### src/rtl/note_sprite_fetch.sv
// Per-pixel fetch stage for the note sprites: hit test and ROM address generation,
// then realignment of the ROM data with the hit flag and colour-key transparency.
module note_sprite_fetch #(
    parameter int unsigned SPR_W   = 40,
    parameter int unsigned SPR_H   = 40,
    parameter logic [23:0] KEY_RGB = 24'hFF00FF
) (
    input  logic        Clk,
    input  logic        Reset_n,
    input  logic        frame_start,
    input  logic        note_en,
    input  logic [9:0]  note_x,
    input  logic [9:0]  note_y,
    input  logic [9:0]  DrawX,
    input  logic [9:0]  DrawY,
    output logic [12:0] read_address,
    input  logic [23:0] rom_data,
    output logic        pixel_on,
    output logic [23:0] pixel_rgb
);

    localparam int unsigned XW   = 10;
    localparam int unsigned SW   = 11;
    localparam int unsigned AW   = 13;
    localparam int unsigned RGBW = 24;

    logic [XW-1:0] lat_x;
    logic [XW-1:0] lat_y;
    logic          lat_en;
    logic          hit;
    logic          hit_d1;
    logic          hit_d2;
    logic [XW-1:0] dx;
    logic [XW-1:0] dy;
    logic [AW-1:0] addr;

    // Note position is sampled only on frame_start so a frame never tears
    always_ff @(posedge Clk or negedge Reset_n) begin
        if (!Reset_n) begin
            lat_x  <= '0;
            lat_y  <= '0;
            lat_en <= 1'b0;
        end else if (frame_start) begin
            lat_x  <= note_x;
            lat_y  <= note_y;
            lat_en <= note_en;
        end
    end

    // Stage 0: hit test in 11 bits so the right/bottom bound never wraps
    always_comb begin
        hit = lat_en
            && (SW'(DrawX) >= SW'(lat_x))
            && (SW'(DrawX) <  SW'(lat_x) + SW'(SPR_W))
            && (SW'(DrawY) >= SW'(lat_y))
            && (SW'(DrawY) <  SW'(lat_y) + SW'(SPR_H));
        dx   = DrawX - lat_x;
        dy   = DrawY - lat_y;
        addr = '0;
        if (hit) begin
            addr = AW'(AW'(dy) * AW'(SPR_W)) + AW'(dx);
        end
    end

    // Stage 1 presents the address; stage 2 lines the hit up with the ROM's registered data
    always_ff @(posedge Clk or negedge Reset_n) begin
        if (!Reset_n) begin
            read_address <= '0;
            hit_d1       <= 1'b0;
            hit_d2       <= 1'b0;
        end else begin
            read_address <= addr;
            hit_d1       <= hit;
            hit_d2       <= hit_d1;
        end
    end

    always_comb begin
        pixel_on  = hit_d2 && (rom_data != KEY_RGB);
        pixel_rgb = pixel_on ? rom_data : RGBW'(0);
    end

endmodule

### config.mk
export PLATFORM = asap7
export DESIGN_NAME = note_sprite_fetch
export DESIGN_NICKNAME = d
export VERILOG_FILES = /design/src/rtl/note_sprite_fetch.sv
export SDC_FILE = /design/constraint.sdc
export NUM_CORES = 1
export LEC_CHECK = 0
export BUFFER_PORTS_ARGS = -buffer_cell BUFx2_ASAP7_75t_R
export CAP_MARGIN = 20
export CORE_MARGIN = 2
export CORE_UTILIZATION = 59
export CORNER = BC
export CTS_BUF_LIST = BUFx16f_ASAP7_75t_R
export CTS_CLUSTER_DIAMETER = 5
export DETAILED_ROUTE_END_ITERATION = 7
export PLACE_DENSITY = 0.88
export SLEW_MARGIN = 10
export SYNTH_ARGS = -nofsm -noshare
export SYNTH_HDL_FRONTEND = slang
export SYNTH_SLANG_ARGS = --single-unit
### constraint.sdc
# times in ps, capacitances in fF
create_clock -name Clk -period 1180 [get_ports Clk]
set_clock_uncertainty 5 [all_clocks]
set_input_delay 118 -clock Clk [delete_from_list [all_inputs] [get_ports Clk]]
set_output_delay 118 -clock Clk [all_outputs]
set_load 0.5 [all_outputs]
==> results.txt, run 1 <==
----------------------------------------------------
[Finish]
  Area grow syn2layout ... 18.4%
  Total inserted antenna cells ... 0
  Leading cell type in the layout, fill and taps excluded ... BUFx2_ASAP7_75t_R
  Non-filler instance count after layout ... 589
  Commonest cells after routing, fill and taps aside ... 103 x BUFx2_ASAP7_75t_R, 44 x INVx1_ASAP7_75t_R, 38 x AO21x1_ASAP7_75t_R, 36 x AND2x2_ASAP7_75t_R
  Fraction of final layout cells with drive strength greater than 1 ... 50.3%
  Finished Core Util ... between 70 and 80%
  Nets ... ~600

[CTS]
  Cts bufs inserted ... 5
  Number of gates given a new drive strength after cts ... 0
  Maximum root-to-sink buffer count ... 2
  Library cell used as clock root buffer ... BUFx16f_ASAP7_75t_R
  Post-CTS Setup Bufs ... 0
  Clock transition time at the flip-flop clock pins of the worst setup and hold paths ... about 8.4 ps
  CTS HTree Levels ... 2
  TritonCTS clock tree ... done
  Clock latency on the worst-skew pair ... approximately 33 ps
  Number of hold buffers added after CTS ... 0
  Total number of clock tree sinks ... 34

[Route]
  Avg WL per Cell ... between 1.5 and 2 um
  Number of DRC markers after the initial detailed-route iteration ... 73
  Vias per std cell ... ~6.5
  Residual DRC ... 0
  Iteration count of the initial detailed-routing pass ... 4
  Routed Wire Length ... 1080 um
  Overall via count from detail_route ... roughly 3.8k
  Antenna Nets Post-Route ... 0

[STA]
  Setup-failing EPs final ... 0
  Fin. Hold Viols ... 0
  Period minus WS final ... 465 ps
  Number of pins exceeding their max-slew limit in the final report ... 0
  Unrepaired setup endpoints after global routing ... no
  Fin worst setup slack ... just over 700 ps
  Total negative slack for setup checks ... 0 ps
  Part of the cycle the worst path needs ... roughly 39%
  Slew margin rel. ... 57.7%
  Max Clk Rate ... 2150 MHz
  Worst slew pin tran ... 135 ps

[Outcome]
  Outcome ... complete, no violations

[Worst setup path]
  Data required time of the critical path ... between 1000 and 1500 ps
  Arrival time worst endpoint ... 476 ps
  CP max-delay cell ... XOR2x2_ASAP7_75t_R
  Startpoint type of the worst setup path ... input pin
  Startpoint-to-endpoint class of the critical path ... in2reg
  Cells along the critical path ... BUFx2 -> NOR2x1 -> FAx1 -> MAJx2 -> MAJx2 -> XNOR2x2 -> XOR2x2 -> FAx1 -> FAx1 -> FAx1 -> XOR2x2 -> XNOR2x2 -> XNOR2x1 -> XNOR2x2 -> XNOR2x2 -> OA211x2
  Element type at the critical path end ... register
  Buffering stage count on the worst path with inverters included ... 1
  Worst path top cell family by delay ... XOR/XNOR gates
  Crit path max fanout ... 4
  Largest stage delay, worst path ... about 30 ps

[Placement]
  DP Worst Slack ... between 600 and 700 ps
  Port bufs ... roughly 100
  Placer congestion estimate ... between 0.5 and 0.6
  Hpwl dp ... 893 um
  Cell total after placement ... approximately 580

[GRT]
  Global-route usage over all layers ... a little over 7%
  Via count of the first global-routing pass ... 3636
  Pin count of the biggest net entering global routing ... 43
  First-pass GRT wire length ... between 1500 and 2000 um
  Leftover overflow at the end of global routing ... 0

[Synth]
  Post-synthesis cell area ... approximately 53 um2
  Share of flip-flops with an asynchronous set or reset after synthesis ... 100%
  Syn Inst Count ... between 400 and 500
  Average size of a mapped cell ... approximately 0.13 um2
  Count of unique library cells instantiated by Yosys ... 46
  YS warnings ... 1
  Number of flip-flops and latches in the synthesized netlist ... 34
  Share of synthesized area occupied by flip-flops and latches ... between 20% and 30%
  Main flop type after synthesis ... DFFASRHQNx1_ASAP7_75t_R

[Floorplanning]
  Cell row count ... 34
  # IOs ... around 110
  Area of the core ... 86.3 um2
  Die Footprint ... 181 um2
  Die W ... between 10 and 15 um
  Initial cell density of the core ... between 60% and 70%
  Die height ... 13.4 um

[Pwr]
  Maximum ir drop on the vdd rail ... between 1500 and 2000 uV
  Static Leak ... about 37 nW
  P per Cell Area ... just under 4000 nW/um2

[Run]
  Max-cap viol count ... 0

[Min path]
  Path category of the worst min-delay check ... reg2reg

----------------------------------------------------
[final cells by class]
cell class,instances,area [um2]
multi-input combinational,296,34.7
fill,460,23.9
sequential,34,12.9
timing repair buffer,103,7.51
tap,68,1.98
inverter,44,1.92
clock buffer,5,1.60
tie,36,1.57
clock inverter,3,0.204
[logic make-up after synthesis]
family,synth area share (%)
compound gates,23.4
other cells,0.166
flops,24.5
xor+xnor,13.5
simple gates,21.1
fa+ha+maj,7.83
buf+inv,9.55
[power by group]
group          total [mW]  internal, mW  switching (mW)
Combinational       0.139        0.0812          0.0577
Clock              0.0594        0.0396          0.0198
Sequential         0.0427        0.0353         0.00748
[metal layers]
layer | GRT usage, % | part of all wire, % | wire (um) | up-vias
M1 | - | - | - | 1533
M2 | 15.8 | 37 | 403 | 2038
M3 | 13.8 | 47 | 504 | 213
M4 | 3.45 | 13 | 137 | 32
M5 | 2.14 | 3.6 | 39 | 0
M6 | 0 | 0 | 0 | 0
M7 | 0 | 0 | 0 | -
[cell usage after synthesis, drive strengths merged (5+ instances only)]
| library cell | count | area, um2 |
|---|---|---|
| OA21 | 14 | 1.43 |
| FA | 8 | 1.63 |
| NOR2 | 30 | 2.62 |
| OA211 | 11 | 1.28 |
| XOR2 | 9 | 1.44 |
| OR3 | 8 | 0.729 |
| DFFASRHQN | 34 | 12.9 |
| XNOR2 | 35 | 5.69 |
| OAI21 | 9 | 1.05 |
| OR2 | 6 | 0.525 |
| BUF | 36 | 3.11 |
| MAJ | 19 | 2.49 |
| AND3 | 13 | 1.25 |
| OA22 | 5 | 0.729 |
| NAND2 | 15 | 1.31 |
| INV | 44 | 1.92 |
| AO21 | 38 | 3.32 |
| AND2 | 37 | 3.30 |
[worst paths after layout]
kind / startpoint / end / slack (ps) / cells past startpoint
max: DrawY[0] / read_address[10] / 715 / 16
min: hit_d1 / hit_d2 / 27 / 1
max reg2reg: lat_y[0] / read_address[10] / 755 / 15
min reg2reg: hit_d1 / hit_d2 / 27 / 1
max in group asynchronous: Reset_n / lat_y[3] / 1048 / 1
min in group asynchronous: Reset_n / lat_x[2] / 99 / 1
[registers in the layout (all words and copies together) (netlist names)]
| register | flops |
|---|---|
| hit_d1 | 1 |
| hit_d2 | 1 |
| lat_en | 1 |
| lat_y | 10 |
| read_address | 11 |
| lat_x | 10 |
[stage by stage]
stage                     hold slack (ps)  power, mW  area [um2]
after global routing                 27.1      0.249        62.4
final                                26.6      0.241        62.4
after floorplan                      25.8      0.169        54.2
after detailed placement             26.6      0.181        60.6
after global placement               26.4      0.179        60.6
after CTS                            26.5      0.242        62.4
No activity file was read; power rests on OpenSTA's default activity.
==> inputs of run 2 (changes only) <==
- CORE_UTILIZATION: 59 -> 50
- PLACE_DENSITY: 0.88 -> 0.8
- clock period: 1180 -> 390 ps (I/O delays scaled with it)
==> results.txt, run 2 (synthesis results as in run 1) <==
----------------------------------------------------
[Outcome]
  Outcome ... finished with violations
  Failing checks ... setup timing

[STA]
  Setup-failing EPs final ... 1 (+1)
  Max Clk Rate ... 2540 MHz
  Worst Hold Slack ... 13.9 ps (-12.7 ps)
  Fin worst setup slack ... -3.38 ps (-719 ps)
  Total negative slack for setup checks ... -3.38 ps (-3.38 ps)
  Part of the cycle the worst path needs ... 101%
  Worst slew pin tran ... 152 ps (+17.0 ps)
  Period minus WS final ... a little under 400 ps
  Slew margin rel. ... 52.4% (-5.3 points)
  Unrepaired setup endpoints after global routing ... yes
  Number of pins exceeding their max-slew limit in the final report ... 0 (unchanged)
  Fin. Hold Viols ... 0 (unchanged)

[Finish]
  Leading cell type in the layout, fill and taps excluded ... BUFx2_ASAP7_75t_R
  Non-filler instance count after layout ... 613 (+4.1%)
  Area grow syn2layout ... 21.7%
  Nets ... 614 (+3.0%)
  Register containing the most flip-flops in the final layout ... read_address
  Fraction of final layout cells with drive strength greater than 1 ... 51.9% (+1.7 points)
  Biggest registers after layout ... read_address (11), lat_x (10), lat_y (10)
  Number of flip-flops under the largest register name ... 11 (unchanged)
  Post-layout instance area ... 64.1 um2 (+2.8%)
  Total inserted antenna cells ... 0 (unchanged)
  Commonest cells after routing, fill and taps aside ... 103 x BUFx2_ASAP7_75t_R, 44 x INVx1_ASAP7_75t_R, 38 x AO21x1_ASAP7_75t_R, 36 x AND2x2_ASAP7_75t_R
  Fillcell total ... 565 (+23%)

[Pwr]
  Static Leak ... 38.0 nW (+3.6%)
  P per Cell Area ... 11600 nW/um2 (+200%)
  Maximum ir drop on the vdd rail ... 3520 uV (+130%)

[GRT]
  M2 GRT Util ... 14.6% (-1.2 points)
  Global-route usage over all layers ... 6.42% (-0.78 points)
  Pin count of the biggest net entering global routing ... 43 (unchanged)
  M3 Use GR ... 11.7% (-2.2 points)
  Most heavily used metal layer in global routing ... M2
  Global-route M4 utilization ... 2.61% (-0.83 points)
  Via count of the first global-routing pass ... 3679 (+1.2%)
  Leftover overflow at the end of global routing ... 0 (unchanged)
  First-pass GRT wire length ... 1780 um (+2.3%)

[Min path]
  Beginning of the worst hold path ... note_x[9]
  Path category of the worst min-delay check ... in2reg

[CTS]
  TritonCTS clock tree ... done
  Maximum root-to-sink buffer count ... 2 (unchanged)
  CTS HTree Levels ... 2 (unchanged)
  Library cell used as clock root buffer ... BUFx16f_ASAP7_75t_R
  Cts bufs inserted ... 5 (unchanged)
  Total number of clock tree sinks ... 34 (unchanged)
  Clock latency on the worst-skew pair ... 32 ps (about the same)
  Number of hold buffers added after CTS ... 0 (unchanged)
  Clock transition time at the flip-flop clock pins of the worst setup and hold paths ... 9 ps (about the same)

[Route]
  Routed Wire Length ... 1080 um (-0.18%)
  Antenna Nets Post-Route ... 0 (unchanged)
  Number of DRC markers after the initial detailed-route iteration ... 62 (-15%)
  Vias per std cell ... 6.37 (-1.7%)
  Overall via count from detail_route ... 3903 (+2.3%)
  Residual DRC ... 0 (unchanged)
  Iteration count of the initial detailed-routing pass ... 4 (unchanged)
  Avg WL per Cell ... 1.76 um (-4.1%)

[Placement]
  Post-detailed-placement cell area ... 62.3 um2 (+2.9%)
  Cell total after placement ... 605 (+4.1%)
  Hpwl dp ... 924 um (+3.5%)
  DP Worst Slack ... -9.70 ps (-695 ps)
  Placer congestion estimate ... 0.558 (-2.2%)
  Port bufs ... 103 (unchanged)

[Floorplanning]
  Die W ... 14.3 um (+6.1%)
  # IOs ... 106 (unchanged)
  Initial cell density of the core ... 51.7% (-9.4 points)
  Area of the core ... 102 um2 (+18%)
  Cell row count ... 37 (+8.8%)
  Die Footprint ... 203 um2 (+12%)
  Die height ... 14.3 um (+6.1%)

[Run]
  Max-cap viol count ... 0 (unchanged)

[Worst setup path]
  Startpoint-to-endpoint class of the critical path ... reg2reg
  Startpoint of the worst-slack reg-to-reg timing path ... lat_y[0]
  Element type at the critical path end ... register
  Startpoint type of the worst setup path ... register
  Data required time of the critical path ... 403 ps (-789 ps)
  Crit path max fanout ... 2 (-2)
  CP Launch Point ... lat_y[0]
  Arrival time worst endpoint ... 406 ps (-70 ps)

----------------------------------------------------
run 2: cell types whose count changed in the layout (fill, tap and decap cells not counted):
cell	previous run	this run
BUFx3_ASAP7_75t_R	0	18
run 2: path summary, 6_finish.rpt:
path	end	slack, ps	depth (start not counted)
max in group asynchronous	lat_y[2]	334	1
max reg2reg	read_address[10]	-3	15
min	lat_x[9]	14	2
min reg2reg	hit_d2	26	1
min in group asynchronous	read_address[1]	20	1
max	read_address[10]	-3	15
run 2: critical path, cell delays in order, from the launching register on:
cell	delay [ps]
DFFASRHQNx1_ASAP7_75t_R	43
NOR2x1_ASAP7_75t_R	13
FAx1_ASAP7_75t_R	25
MAJx2_ASAP7_75t_R	24
MAJx2_ASAP7_75t_R	18
XNOR2x2_ASAP7_75t_R	26
XOR2x2_ASAP7_75t_R	26
FAx1_ASAP7_75t_R	19
FAx1_ASAP7_75t_R	26
FAx1_ASAP7_75t_R	21
XOR2x2_ASAP7_75t_R	29
XNOR2x2_ASAP7_75t_R	22
XNOR2x1_ASAP7_75t_R	16
XNOR2x2_ASAP7_75t_R	26
XNOR2x2_ASAP7_75t_R	20
OA211x2_ASAP7_75t_R	18
run 2: timing repair:
| action | 4_1_cts | 5_1_grt |
|---|---|---|
| gates resized for setup | 0 | 0 |
| setup buffers | 0 | 0 |
| endpoints found under the setup margin | 1 | 1 |
run 2: metal layers:
layer,wire length [um],part of all wire [%]
M7,0,0
M3,475,44
M2,439,41
M5,58,5.4
M6,0,0
M4,107,9.9
run 2: cell type report:
| type | instances | area, um2 | area share (%) |
|---|---|---|---|
| tie cells | 36 | 1.57 | 2.46 |
| repair buffers | 121 | 9.08 | 14.2 |
| multi-input cells | 296 | 34.7 | 54.1 |
| well taps | 74 | 2.16 | 3.37 |
| clock buffers | 5 | 1.60 | 2.50 |
| inverters | 44 | 1.92 | 3.00 |
| clock inverters | 3 | 0.204 | 0.318 |
| flip-flops and latches | 34 | 12.9 | 20.1 |
run 2: metrics by stage:
stage / util (%) / total power [mW]
finish: 62.9 / 0.741
global route: 62.9 / 0.767
floorplan: - / 0.512
detailed placement: 61.1 / 0.563
CTS: 62.9 / 0.744
global placement: 61.1 / 0.559
run 2: report_power, final:
group	total, mW	leakage, nW	internal [mW]	switching, mW
clock network	0.180	1.76	0.120	0.0602
logic	0.437	32.4	0.259	0.178
registers	0.124	3.74	0.107	0.0174
==> inputs of run 3 (changes only) <==
- CORE_ASPECT_RATIO: not set -> 0.75
- RECOVER_POWER: not set -> 25
==> results.txt, run 3 (synthesis results as in run 1) <==
----------------------------------------------------
[CTS]
  TritonCTS clock tree ... done
  CTS HTree Levels ... 2 (unchanged)
  Cts bufs inserted ... 5 (unchanged)
  Total number of clock tree sinks ... 34 (unchanged)
  Clock latency on the worst-skew pair ... 32 ps (about the same)
  Number of gates given a new drive strength after cts ... 0 (unchanged)
  Number of hold buffers added after CTS ... 0 (unchanged)
  Clock transition time at the flip-flop clock pins of the worst setup and hold paths ... 9 ps (about the same)
  Library cell used as clock root buffer ... BUFx16f_ASAP7_75t_R
  Maximum root-to-sink buffer count ... 2 (unchanged)

[STA]
  Total negative slack for setup checks ... -4.12 ps (-0.748 ps)
  Slew margin rel. ... 56.3% (+3.9 points)
  Setup-failing EPs final ... 1 (unchanged)
  Fin worst setup slack ... -4.12 ps (-0.748 ps)
  Max Clk Rate ... 2540 MHz (-0.19%)
  Unrepaired setup endpoints after global routing ... yes
  Period minus WS final ... 394 ps (+0.748 ps)
  Worst Hold Slack ... 14.3 ps (+0.473 ps)
  Fin. Hold Viols ... 0 (unchanged)
  Worst slew pin tran ... 140 ps (-12.4 ps)
  Part of the cycle the worst path needs ... 101% (+0.19 points)
  Number of pins exceeding their max-slew limit in the final report ... 0 (unchanged)

[Finish]
  Multi-input combinational cell area ... 34.7 um2 (unchanged)
  Total inserted antenna cells ... 0 (unchanged)
  Finished Core Util ... 62.8% (about the same)
  Leading cell type in the layout, fill and taps excluded ... BUFx2_ASAP7_75t_R
  Register containing the most flip-flops in the final layout ... read_address
  Biggest registers after layout ... read_address (11), lat_x (10), lat_y (10)
  Fillcell total ... 544 (-3.7%)
  Area grow syn2layout ... 21.3%
  Nets ... 616 (+0.33%)
  Commonest cells after routing, fill and taps aside ... 103 x BUFx2_ASAP7_75t_R, 44 x INVx1_ASAP7_75t_R, 38 x AO21x1_ASAP7_75t_R, 36 x AND2x2_ASAP7_75t_R
  Fraction of final layout cells with drive strength greater than 1 ... 52.0% (+0.089 points)
  Sequential Area ... 12.9 um2 (unchanged)
  Number of flip-flops under the largest register name ... 11 (unchanged)

[Worst setup path]
  Arrival time worst endpoint ... 407 ps (about the same)
  Depth of the most critical reg-to-reg path ... 15 (unchanged)
  Startpoint type of the worst setup path ... register
  Crit path max fanout ... 2 (unchanged)
  Register-to-register setup slack ... -4 ps (about the same)
  Startpoint-to-endpoint class of the critical path ... reg2reg
  Element type at the critical path end ... register
  Data required time of the critical path ... 403 ps (about the same)

[Outcome]
  Outcome ... finished with violations
  Failing checks ... setup timing

[Route]
  Routed Wire Length ... 1140 um (+5.6%)
  Overall via count from detail_route ... 3983 (+2.0%)
  Number of DRC markers after the initial detailed-route iteration ... 131 (+110%)
  Vias per std cell ... 6.59 (+3.6%)
  Antenna Nets Post-Route ... 0 (unchanged)
  Residual DRC ... 0 (unchanged)
  Iteration count of the initial detailed-routing pass ... 4 (unchanged)
  Avg WL per Cell ... 1.89 um (+7.2%)

[Floorplanning]
  Cell row count ... 32 (-14%)
  Die Footprint ... 204 um2 (+0.42%)
  Area of the core ... 102 um2 (-0.24%)
  Initial cell density of the core ... 51.8% (+0.13 points)
  Die height ... 12.9 um (-9.6%)
  Die W ... 15.9 um (+11%)
  # IOs ... 106 (unchanged)

[Pwr]
  Switching Share ... 34.6% (about the same)
  Int Power ... 485 uW (about the same)
  Static Leak ... 38.0 nW (+0.19%)
  Maximum ir drop on the vdd rail ... 4360 uV (+24%)
  P per Cell Area ... 11600 nW/um2 (+0.35%)
  Clk network pwr share ... 23.5% (-0.8 points)
  Power share of the sequential group ... 16.6% (about the same)
  Switching power of the nets ... 256 uW (+0.11%)
  Power share of the combinational group ... 59.9% (+0.9 points)
  Total power of the final layout ... 741 uW (about the same)

[Min path]
  Path category of the worst min-delay check ... in2reg
  Hold Crit Depth ... 2 (unchanged)

[GRT]
  First-pass GRT wire length ... 1840 um (+3.2%)
  Via count of the first global-routing pass ... 3771 (+2.5%)
  Pin count of the biggest net entering global routing ... 43 (unchanged)
  Leftover overflow at the end of global routing ... 0 (unchanged)
  Global-route usage over all layers ... 6.75% (+0.33 points)

[Run]
  Max-cap viol count ... 0 (unchanged)

[Placement]
  DP Worst Slack ... -14.4 ps (-4.71 ps)
  Port bufs ... 103 (unchanged)
  Hpwl dp ... 946 um (+2.4%)
  Placer congestion estimate ... 0.605 (+8.4%)

----------------------------------------------------
## run 3: through the flow
| step | cells | area (um2) |
|---|---|---|
| after floorplan | 446 | 54.2 |
| after global routing | 604 | 63.9 |
| after CTS | 604 | 63.9 |
| after global placement | 597 | 62.2 |
| final | 604 | 63.9 |
| after detailed placement | 597 | 62.2 |
## run 3: routing by layer
metal / GRT usage [%] / vias up / wire length (um)
M7: 0 / - / 0
M6: 0 / 0 / 0
M5: 1.84 / 0 / 43
M4: 3.20 / 32 / 158
M3: 11.4 / 250 / 460
M2: 16.7 / 2130 / 479
M1: - / 1571 / -
## run 3: path summary, 6_finish.rpt
path                       startpoint          endpoint
max reg2reg                  lat_y[0]  read_address[10]
max                          lat_y[0]  read_address[10]
max in group asynchronous     Reset_n          lat_y[5]
min                         note_x[3]          lat_x[3]
min in group asynchronous     Reset_n   read_address[2]
min reg2reg                    hit_d1            hit_d2
## run 3: layout make-up
cell class	count	area share, %
inverter	44	3.01
clock inverter	2	0.183
timing repair buffer	123	14.5
clock buffer	5	2.51
multi-input combinational	296	54.3
sequential	34	20.2
tie	36	2.46
tap	64	2.92
## run 3: what timing repair did
item                                   CTS  global route
endpoints found under the hold margin    0             0
setup endpoints to repair                1             1
setup buffers                            0             0
## run 3: power by group through the flow
stage / clock, mW / combinational [mW] / sequential [mW]
after detailed placement: 0 / 0.444 / 0.124
final: 0.175 / 0.444 / 0.123
after global placement: 0 / 0.438 / 0.124
after global routing: 0.179 / 0.462 / 0.124
after CTS: 0.176 / 0.445 / 0.123
after floorplan: 0 / 0.397 / 0.116
## run 3: worst max-delay path, stage by stage, from the launching register on
cell and delay [ps]:
DFFASRHQNx1_ASAP7_75t_R 44, NOR2x1_ASAP7_75t_R 13, FAx1_ASAP7_75t_R 25, MAJx2_ASAP7_75t_R 25
MAJx2_ASAP7_75t_R 18, XNOR2x2_ASAP7_75t_R 26, XOR2x2_ASAP7_75t_R 26, FAx1_ASAP7_75t_R 19
FAx1_ASAP7_75t_R 26, FAx1_ASAP7_75t_R 22, XOR2x2_ASAP7_75t_R 30, XNOR2x2_ASAP7_75t_R 22
XNOR2x1_ASAP7_75t_R 16, XNOR2x2_ASAP7_75t_R 25, XNOR2x2_ASAP7_75t_R 20, OA211x2_ASAP7_75t_R 18
